## src/rtl/hnoc_pkg.sv

```systemverilog
// hnoc_pkg: shared flit layout, default widths and flit helpers for the hierarchical NoC.
package hnoc_pkg;

  localparam int DATA_WIDTH    = 32;
  localparam int ADDR_WIDTH    = 3;
  localparam int PAYLOAD_WIDTH = DATA_WIDTH - ADDR_WIDTH;
  localparam int DEST_MSB      = DATA_WIDTH - 1;
  localparam int DEST_LSB      = DATA_WIDTH - ADDR_WIDTH;
  localparam int CNT_WIDTH     = 8;

  typedef logic [DATA_WIDTH-1:0]    flit_t;
  typedef logic [ADDR_WIDTH-1:0]    dest_t;
  typedef logic [PAYLOAD_WIDTH-1:0] payload_t;

  // Destination sits in the top bits; the payload travels unmodified below it.
  function automatic flit_t flit_pack(input dest_t dest, input payload_t payload);
    return {dest, payload};
  endfunction

  function automatic dest_t flit_dest(input flit_t flit);
    return flit[DEST_MSB -: ADDR_WIDTH];
  endfunction

endpackage

```

## src/rtl/hnoc_pe_adapter_if.sv

```systemverilog
// hnoc_pe_adapter_if: PE-side and switch-side valid/ready channels of one leaf adapter.
interface hnoc_pe_adapter_if
  import hnoc_pkg::*;
#(
  parameter int DataWidth = DATA_WIDTH,
  parameter int AddrWidth = ADDR_WIDTH
);

  localparam int PayloadWidth = DataWidth - AddrWidth;

  logic [PayloadWidth-1:0] i_pe_tx_payload;
  logic [AddrWidth-1:0]    i_pe_tx_dest;
  logic                    i_pe_tx_valid;
  logic                    o_pe_tx_ready;

  logic [DataWidth-1:0]    o_noc_data;
  logic                    o_noc_data_valid;
  logic                    i_noc_data_ready;

  logic [DataWidth-1:0]    i_noc_data;
  logic                    i_noc_data_valid;
  logic                    o_noc_data_ready;

  logic [PayloadWidth-1:0] o_pe_rx_payload;
  logic                    o_pe_rx_src_ok;
  logic                    o_pe_rx_valid;
  logic                    i_pe_rx_ready;

  logic [CNT_WIDTH-1:0]    o_misroute_cnt;

  // Adapter view.
  modport slave (
    input  i_pe_tx_payload, i_pe_tx_dest, i_pe_tx_valid,
    output o_pe_tx_ready,
    output o_noc_data, o_noc_data_valid,
    input  i_noc_data_ready,
    input  i_noc_data, i_noc_data_valid,
    output o_noc_data_ready,
    output o_pe_rx_payload, o_pe_rx_src_ok, o_pe_rx_valid,
    input  i_pe_rx_ready,
    output o_misroute_cnt
  );

  // PE + switch (environment) view.
  modport master (
    output i_pe_tx_payload, i_pe_tx_dest, i_pe_tx_valid,
    input  o_pe_tx_ready,
    input  o_noc_data, o_noc_data_valid,
    output i_noc_data_ready,
    output i_noc_data, i_noc_data_valid,
    input  o_noc_data_ready,
    input  o_pe_rx_payload, o_pe_rx_src_ok, o_pe_rx_valid,
    output i_pe_rx_ready,
    input  o_misroute_cnt
  );

endinterface

```

## src/rtl/hnoc_sync_fifo.sv

```systemverilog
// hnoc_sync_fifo: single-clock FIFO with extended pointers; head is read straight from storage.
module hnoc_sync_fifo #(
  parameter int Width = 32,
  parameter int Depth = 4
) (
  input  logic             i_clk,
  input  logic             i_reset,
  input  logic             i_push,
  input  logic [Width-1:0] i_data,
  input  logic             i_pop,
  output logic             o_full,
  output logic             o_empty,
  output logic [Width-1:0] o_head
);

  localparam int IdxW = $clog2(Depth);
  localparam int PtrW = IdxW + 1;

  logic [Width-1:0] mem_q [Depth];
  logic [PtrW-1:0]  wr_ptr_q, wr_ptr_d;
  logic [PtrW-1:0]  rd_ptr_q, rd_ptr_d;
  logic             do_push, do_pop;

  always_comb begin
    do_push  = i_push && !o_full;
    do_pop   = i_pop && !o_empty;
    wr_ptr_d = wr_ptr_q + PtrW'(do_push);
    rd_ptr_d = rd_ptr_q + PtrW'(do_pop);
  end

  always_ff @(posedge i_clk) begin
    if (!i_reset) begin
      wr_ptr_q <= '0;
      rd_ptr_q <= '0;
    end else begin
      wr_ptr_q <= wr_ptr_d;
      rd_ptr_q <= rd_ptr_d;
    end
  end

  // NOTE: storage has no reset; the pointers alone define which entries are live.
  always_ff @(posedge i_clk) begin
    if (do_push) mem_q[wr_ptr_q[IdxW-1:0]] <= i_data;
  end

  // Pointers carry one extra wrap bit so full and empty stay distinguishable.
  assign o_empty = (wr_ptr_q == rd_ptr_q);
  assign o_full  = (wr_ptr_q[PtrW-1] != rd_ptr_q[PtrW-1]) &&
                   (wr_ptr_q[IdxW-1:0] == rd_ptr_q[IdxW-1:0]);
  assign o_head  = mem_q[rd_ptr_q[IdxW-1:0]];

endmodule

```

## src/rtl/hnoc_pe_adapter.sv

```systemverilog
// hnoc_pe_adapter: PE <-> leaf-port network interface with flit buffering, address filtering and
// a saturating misroute counter. Define HNOC_LOOPBACK_EN to send self-addressed TX flits straight to RX.
module hnoc_pe_adapter
  import hnoc_pkg::*;
#(
  parameter int DataWidth = DATA_WIDTH,
  parameter int AddrWidth = ADDR_WIDTH,
  parameter int MyAddr    = 0,
  parameter int FifoDepth = 4
) (
  input logic              i_clk,
  input logic              i_reset,
  hnoc_pe_adapter_if.slave bus
);

  localparam int PayloadWidth = DataWidth - AddrWidth;

  logic                 rdy_en_q, rdy_en_d;
  logic [CNT_WIDTH-1:0] misroute_cnt_q, misroute_cnt_d;

  logic                 tx_push, tx_pop, tx_full, tx_empty;
  logic [DataWidth-1:0] tx_flit, tx_head;
  logic                 rx_push, rx_pop, rx_full, rx_empty;
  logic [DataWidth-1:0] rx_wdata, rx_head;

  logic                 pe_tx_ready, pe_tx_xfer;
  logic                 noc_in_ready, noc_in_xfer;
  logic                 rx_local, rx_deliver, rx_drop;
`ifdef HNOC_LOOPBACK_EN
  logic                 tx_self;
`endif

  // NOTE: every always_comb output gets a value before any branch, so no latch can form.
  always_comb begin
    rdy_en_d     = 1'b1;
    tx_flit      = flit_pack(bus.i_pe_tx_dest, bus.i_pe_tx_payload);
    noc_in_ready = rdy_en_q && !rx_full;
    noc_in_xfer  = bus.i_noc_data_valid && noc_in_ready;
`ifdef HNOC_LOOPBACK_EN
    // A self-addressed flit shares the RX write port with the network; the network wins.
    tx_self      = (bus.i_pe_tx_dest == AddrWidth'(MyAddr));
    pe_tx_ready  = rdy_en_q && (tx_self ? (!rx_full && !noc_in_xfer) : !tx_full);
    pe_tx_xfer   = bus.i_pe_tx_valid && pe_tx_ready;
    tx_push      = pe_tx_xfer && !tx_self;
    rx_push      = noc_in_xfer || (pe_tx_xfer && tx_self);
    rx_wdata     = noc_in_xfer ? bus.i_noc_data : tx_flit;
`else
    pe_tx_ready  = rdy_en_q && !tx_full;
    pe_tx_xfer   = bus.i_pe_tx_valid && pe_tx_ready;
    tx_push      = pe_tx_xfer;
    rx_push      = noc_in_xfer;
    rx_wdata     = bus.i_noc_data;
`endif
    tx_pop       = !tx_empty && bus.i_noc_data_ready;

    // A foreign head is dropped unconditionally, one per cycle, without a PE handshake.
    rx_local     = (flit_dest(rx_head) == AddrWidth'(MyAddr));
    rx_deliver   = !rx_empty && rx_local;
    rx_drop      = !rx_empty && !rx_local;
    rx_pop       = rx_drop || (rx_deliver && bus.i_pe_rx_ready);

    misroute_cnt_d = misroute_cnt_q;
    if (rx_drop && (misroute_cnt_q != '1)) misroute_cnt_d = misroute_cnt_q + CNT_WIDTH'(1);
  end

  // Readies stay low through reset and rise on the first edge that sees reset released.
  always_ff @(posedge i_clk) begin
    if (!i_reset) begin
      rdy_en_q       <= 1'b0;
      misroute_cnt_q <= '0;
    end else begin
      rdy_en_q       <= rdy_en_d;
      misroute_cnt_q <= misroute_cnt_d;
    end
  end

  hnoc_sync_fifo #(
    .Width (DataWidth),
    .Depth (FifoDepth)
  ) u_tx_fifo (
    .i_clk   (i_clk),
    .i_reset (i_reset),
    .i_push  (tx_push),
    .i_data  (tx_flit),
    .i_pop   (tx_pop),
    .o_full  (tx_full),
    .o_empty (tx_empty),
    .o_head  (tx_head)
  );

  hnoc_sync_fifo #(
    .Width (DataWidth),
    .Depth (FifoDepth)
  ) u_rx_fifo (
    .i_clk   (i_clk),
    .i_reset (i_reset),
    .i_push  (rx_push),
    .i_data  (rx_wdata),
    .i_pop   (rx_pop),
    .o_full  (rx_full),
    .o_empty (rx_empty),
    .o_head  (rx_head)
  );

  assign bus.o_pe_tx_ready    = pe_tx_ready;
  assign bus.o_noc_data_ready = noc_in_ready;
  assign bus.o_noc_data_valid = !tx_empty;
  assign bus.o_noc_data       = tx_empty ? '0 : tx_head;
  assign bus.o_pe_rx_valid    = rx_deliver;
  assign bus.o_pe_rx_payload  = rx_deliver ? rx_head[PayloadWidth-1:0] : '0;
  assign bus.o_pe_rx_src_ok   = rx_deliver;
  assign bus.o_misroute_cnt   = misroute_cnt_q;

endmodule

```

## src/flat_wrapper.sv

```systemverilog
// flat-port wrapper written by rule: the top's interface ports become plain ports
module hnoc_pe_adapter_flat import hnoc_pkg::*;
#(
  parameter int DataWidth = DATA_WIDTH,
  parameter int AddrWidth = ADDR_WIDTH,
  parameter int MyAddr    = 0,
  parameter int FifoDepth = 4
)
  (i_clk, i_reset, bus_i_pe_tx_payload, bus_i_pe_tx_dest, bus_i_pe_tx_valid, bus_o_pe_tx_ready, bus_o_noc_data, bus_o_noc_data_valid, bus_i_noc_data_ready, bus_i_noc_data, bus_i_noc_data_valid, bus_o_noc_data_ready, bus_o_pe_rx_payload, bus_o_pe_rx_src_ok, bus_o_pe_rx_valid, bus_i_pe_rx_ready, bus_o_misroute_cnt);
  hnoc_pe_adapter_if #(.DataWidth(DataWidth), .AddrWidth(AddrWidth)) bus_i ();
  input logic i_clk;
  input logic i_reset;
  input wire logic [$bits(bus_i.i_pe_tx_payload)-1:0] bus_i_pe_tx_payload;
  input wire logic [$bits(bus_i.i_pe_tx_dest)-1:0] bus_i_pe_tx_dest;
  input wire logic [$bits(bus_i.i_pe_tx_valid)-1:0] bus_i_pe_tx_valid;
  output wire logic [$bits(bus_i.o_pe_tx_ready)-1:0] bus_o_pe_tx_ready;
  output wire logic [$bits(bus_i.o_noc_data)-1:0] bus_o_noc_data;
  output wire logic [$bits(bus_i.o_noc_data_valid)-1:0] bus_o_noc_data_valid;
  input wire logic [$bits(bus_i.i_noc_data_ready)-1:0] bus_i_noc_data_ready;
  input wire logic [$bits(bus_i.i_noc_data)-1:0] bus_i_noc_data;
  input wire logic [$bits(bus_i.i_noc_data_valid)-1:0] bus_i_noc_data_valid;
  output wire logic [$bits(bus_i.o_noc_data_ready)-1:0] bus_o_noc_data_ready;
  output wire logic [$bits(bus_i.o_pe_rx_payload)-1:0] bus_o_pe_rx_payload;
  output wire logic [$bits(bus_i.o_pe_rx_src_ok)-1:0] bus_o_pe_rx_src_ok;
  output wire logic [$bits(bus_i.o_pe_rx_valid)-1:0] bus_o_pe_rx_valid;
  input wire logic [$bits(bus_i.i_pe_rx_ready)-1:0] bus_i_pe_rx_ready;
  output wire logic [$bits(bus_i.o_misroute_cnt)-1:0] bus_o_misroute_cnt;
  assign bus_i.i_pe_tx_payload = bus_i_pe_tx_payload;
  assign bus_i.i_pe_tx_dest = bus_i_pe_tx_dest;
  assign bus_i.i_pe_tx_valid = bus_i_pe_tx_valid;
  assign bus_o_pe_tx_ready = bus_i.o_pe_tx_ready;
  assign bus_o_noc_data = bus_i.o_noc_data;
  assign bus_o_noc_data_valid = bus_i.o_noc_data_valid;
  assign bus_i.i_noc_data_ready = bus_i_noc_data_ready;
  assign bus_i.i_noc_data = bus_i_noc_data;
  assign bus_i.i_noc_data_valid = bus_i_noc_data_valid;
  assign bus_o_noc_data_ready = bus_i.o_noc_data_ready;
  assign bus_o_pe_rx_payload = bus_i.o_pe_rx_payload;
  assign bus_o_pe_rx_src_ok = bus_i.o_pe_rx_src_ok;
  assign bus_o_pe_rx_valid = bus_i.o_pe_rx_valid;
  assign bus_i.i_pe_rx_ready = bus_i_pe_rx_ready;
  assign bus_o_misroute_cnt = bus_i.o_misroute_cnt;
  hnoc_pe_adapter #(.DataWidth(DataWidth), .AddrWidth(AddrWidth), .MyAddr(MyAddr), .FifoDepth(FifoDepth)) u_core (.i_clk(i_clk), .i_reset(i_reset), .bus(bus_i));
endmodule
```

## config.mk

```make
export PLATFORM = asap7
export DESIGN_NAME = hnoc_pe_adapter_flat
export DESIGN_NICKNAME = d
export VERILOG_FILES = /design/src/rtl/hnoc_pkg.sv /design/src/rtl/hnoc_pe_adapter_if.sv /design/src/rtl/hnoc_sync_fifo.sv /design/src/rtl/hnoc_pe_adapter.sv /design/src/flat_wrapper.sv
export SDC_FILE = /design/constraint.sdc
export NUM_CORES = 1
export LEC_CHECK = 0
export ABC_AREA = 1
export BUFFER_PORTS_ARGS = -buffer_cell BUFx4_ASAP7_75t_R
export CORE_MARGIN = 1
export CORE_UTILIZATION = 34
export CORNER = BC
export DETAILED_ROUTE_END_ITERATION = 10
export HOLD_SLACK_MARGIN = 15.0
export SLEW_MARGIN = 25
export SYNTH_ARGS = -nofsm -noshare
export SYNTH_HDL_FRONTEND = slang
export SYNTH_SLANG_ARGS = --single-unit
```

## constraint.sdc

```tcl
# times in ps, capacitances in fF
create_clock -name i_clk -period 330 [get_ports i_clk]
set_input_delay 99 -clock i_clk [delete_from_list [all_inputs] [get_ports i_clk]]
set_output_delay 99 -clock i_clk [all_outputs]
set_load 1 [all_outputs]
```

==> metrics.txt <==
status finished with violations; failing checks setup timing; number of distinct library cells after synthesis 24; CP Cell Sequence BUFx4 > OA21x2 > OA21x2 > OA21x2 > BUFx4; Initial DRT Pass Iterations 4; RSZ-0062 raised after global routing yes; switch share 31.56%; Row Count 91; Worst Hold End u_core.bus.o_misroute_cnt[5]; Final Cell Area 238.4 µm²; initial DRC count 156; vias in the first global route 13090; fin crit period 362.1 ps; Synth Warn # 1; Rel. slew slack 55.70%; Antenna diodes 0; global route overflow 0; PwrDens 21180 nW/µm²; placed cell count 1999; PnR worst setup slack -32.14 ps; Post-synth ARST share 0%; Finished Layout Cells 2060; top_reg_cell synth DFFHQNx1; CTS Sinks 277; layout cell share with drive strength beyond 1 32.11%; Max Freq 2761 MHz; Mapped Cells 1732; core box area 605.0 µm²; Static Leak 158.6 nW; buffers added on ports 143; Mean Syn Cell Area 0.1196 µm²; Seq/Total Area, Yosys 39.00%; Critical Path End Type output pin; Synth top cells by count NAND2x1, INVx1, OA21x2; worst r2r path cells 10; crit path launch type register; Synth area leaders DFFHQNx1, OA21x2, OAI21x1, NAND2x1, INVx1; Storage cell area 80.85 µm²; Worst-Skew Late Latency 67 ps; GP Congestion 0.5433; clock network power share 22.2%; max capacitance violation total 0; period utilisation layout 109.7%; Max Slew Vio Count 0; cell area after synthesis 207.1 µm²; Pint 3.455 mW; Mapped Nets 1802; Crit-path slowest cell DFFHQNx2; Layout area overhead 15.08%; Via density 6.799; Antenna Nets Post-Route 0; Worst Max-Slew Pin Slew 141.8 ps; most used cell, CP OA21x2; fill cell count 2956; Reg-to-Reg End u_core.u_rx_fifo.mem_q[3][6]; Final Hold Violating Endpoints 0; Post-Route WL 4.496 mm; sequential share of power 36.4%; Clock Skews 7.160 ps; largest net degree at the start of global routing 65; Worst Hold Class register to register; r2r setup slk 51 ps; Design Power 5.049 mW; footprint of the multi-input gates 102.7 µm²; worst hold path stage count 1; Routed WL per cell 2.183 µm; register bit total from synthesis 277; CTS tree done; first-pass GRT wire length 6.943 mm; Synth area leader DFFHQNx1; Num CTS Buffers 17; Total GRT Usage 7.598%; Logic pwr share 41.4%; Detail Placement HPWL 2.930 mm; I/O pin total 144; count leader, synth NAND2x1; worst reg2reg path startpoint u_core.u_rx_fifo.rd_ptr_q[0]; die height 26.68 µm; Max FO, Critical Path 47; area share of the largest cell type after synthesis 39.00%; required time worst endpoint 231 ps; initial core utilization 34.23%; CTS H-tree depth 1; Critical Path AT 263 ps; Critical Path Max Stage Delay 52 ps; Fin Setup TNS -870.0 ps; Vias 14010; Die Wd 26.68 µm; clk buf depth 3; Die Area 711.9 µm²; crit path kind register to output pin; maximum vdd ir drop 5.098 mV; beginning of the worst hold path u_core.bus.o_misroute_cnt[5]; placed cell areas 223.4 µm²; Switch Pwr 1.594 mW; Clock Pin Slew Worst Setup and Hold Paths 14 ps; nets 1938; cts hold-fix bufs 0; Root Buffer BUFx8; count of final setup violators 58; final worst hold slack 36.25 ps; Remaining DRCs 0
==> layout make-up <==
type	count	area share, %
Sequential cell	277	33.92
Tap cell	182	2.227
Clock inverter	1	0.04894
Timing Repair Buffer	226	11.25
Clock buffer	28	3.187
Inverter	340	6.282
Multi-Input combinational cell	1006	43.09
==> worst max-delay path, delay by kind of cell (launching register included) <==
kind,cells,cell delay [ps]
DFF,1,52
buffers and inverters,2,55
AOI/OAI and AO/OA,3,64
==> flip-flops by register name, indices dropped and copies added (netlist names) <==
name	cells
u_core.bus.o_misroute_cnt	8
u_core.u_rx_fifo.rd_ptr_q	3
u_core.u_rx_fifo.wr_ptr_q	3
u_core.u_rx_fifo.mem_q	128
u_core.u_tx_fifo.rd_ptr_q	3
u_core.u_tx_fifo.wr_ptr_q	3
u_core.u_tx_fifo.mem_q	128
u_core.rdy_en_q	1
==> placed cells by master (no fill, tap or decap), types with 5 or more instances in the layout <==
| master | Yosys | final |
|---|---|---|
| NAND2x1 | 339 | 337 |
| INVx1 | 338 | 336 |
| OA21x2 | 308 | 308 |
| DFFHQNx1 | 277 | 272 |
| OAI21x1 | 268 | 268 |
| BUFx4 | 0 | 100 |
| BUFx6f | 2 | 76 |
| BUFx3 | 19 | 41 |
| NOR2x1 | 21 | 20 |
| BUFx16f | 0 | 14 |
| AO21x1 | 13 | 13 |
| AOI21x1 | 11 | 11 |
| AND3x1 | 11 | 10 |
| NAND2x2 | 7 | 9 |
| XOR2x2 | 6 | 6 |
| AND2x2 | 6 | 6 |
| BUFx12f | 2 | 6 |
| DFFHQNx2 | 0 | 5 |
==> worst max path at each step <==
stage                     cells after the start  slack (ps)                       to                    startpoint
after global placement                        7          11   bus_o_pe_rx_payload[3]  u_core.u_rx_fifo.rd_ptr_q[0]
final                                         5         -32  bus_o_pe_rx_payload[14]  u_core.u_rx_fifo.rd_ptr_q[0]
after floorplan                               9          50  bus_o_pe_rx_payload[19]  u_core.u_rx_fifo.rd_ptr_q[0]
after detailed placement                      7           7   bus_o_pe_rx_payload[3]  u_core.u_rx_fifo.rd_ptr_q[0]
after CTS                                     7         -29  bus_o_pe_rx_payload[26]  u_core.u_rx_fifo.rd_ptr_q[0]
after global routing                          5         -37  bus_o_pe_rx_payload[11]  u_core.u_rx_fifo.rd_ptr_q[0]
==> power by group through the flow <==
| stage | Sequential [mW] | Combinational, mW | Clock [mW] |
|---|---|---|---|
| 3_3_place_gp | 1.88 | 1.91 | 0 |
| 2_1_floorplan | 1.87 | 1.59 | 0 |
| 3_5_place_dp | 1.88 | 1.91 | 0 |
| 6_report | 1.84 | 2.09 | 1.12 |
| 4_1_cts | 1.84 | 2.10 | 1.14 |
| 5_1_grt | 1.85 | 2.19 | 1.18 |
==> routing by layer <==
metal	vias to the layer above	global-route usage (%)	routed length [µm]
M7	-	0	0
M6	0	0	0
M5	2	1.838	150
M4	129	1.565	303
M3	563	15.96	2251
M2	7667	17.47	1791
M1	5645	-	-
==> kinds of logic (layout without fill, tap and decap cells) <==
| group | after synthesis | count (layout) | share of synthesized area [%] |
|---|---|---|---|
| AO/OA/AOI/OAI | 600 | 600 | 31.44 |
| buffers and inverters | 449 | 595 | 11.57 |
| AND/OR/NAND/NOR | 395 | 395 | 17.14 |
| flip-flops | 277 | 277 | 39.00 |
| XOR/XNOR | 11 | 11 | 0.8588 |
==> metrics by stage <==
stage          setup WS, ps  util [%]
2_1_floorplan         49.66         -
3_3_place_gp          11.14     36.92
3_5_place_dp          6.604     36.92
4_1_cts              -28.65     39.39
5_1_grt              -36.77     39.40
6_report             -32.14     39.40
==> repair_timing <==
action	CTS	global route
resized for setup	149	10
gates cloned	13	0
pin swaps	7	5
setup endpoints to repair	65	65
setup buffers	20	0
Power figures use the tool's default switching activity.
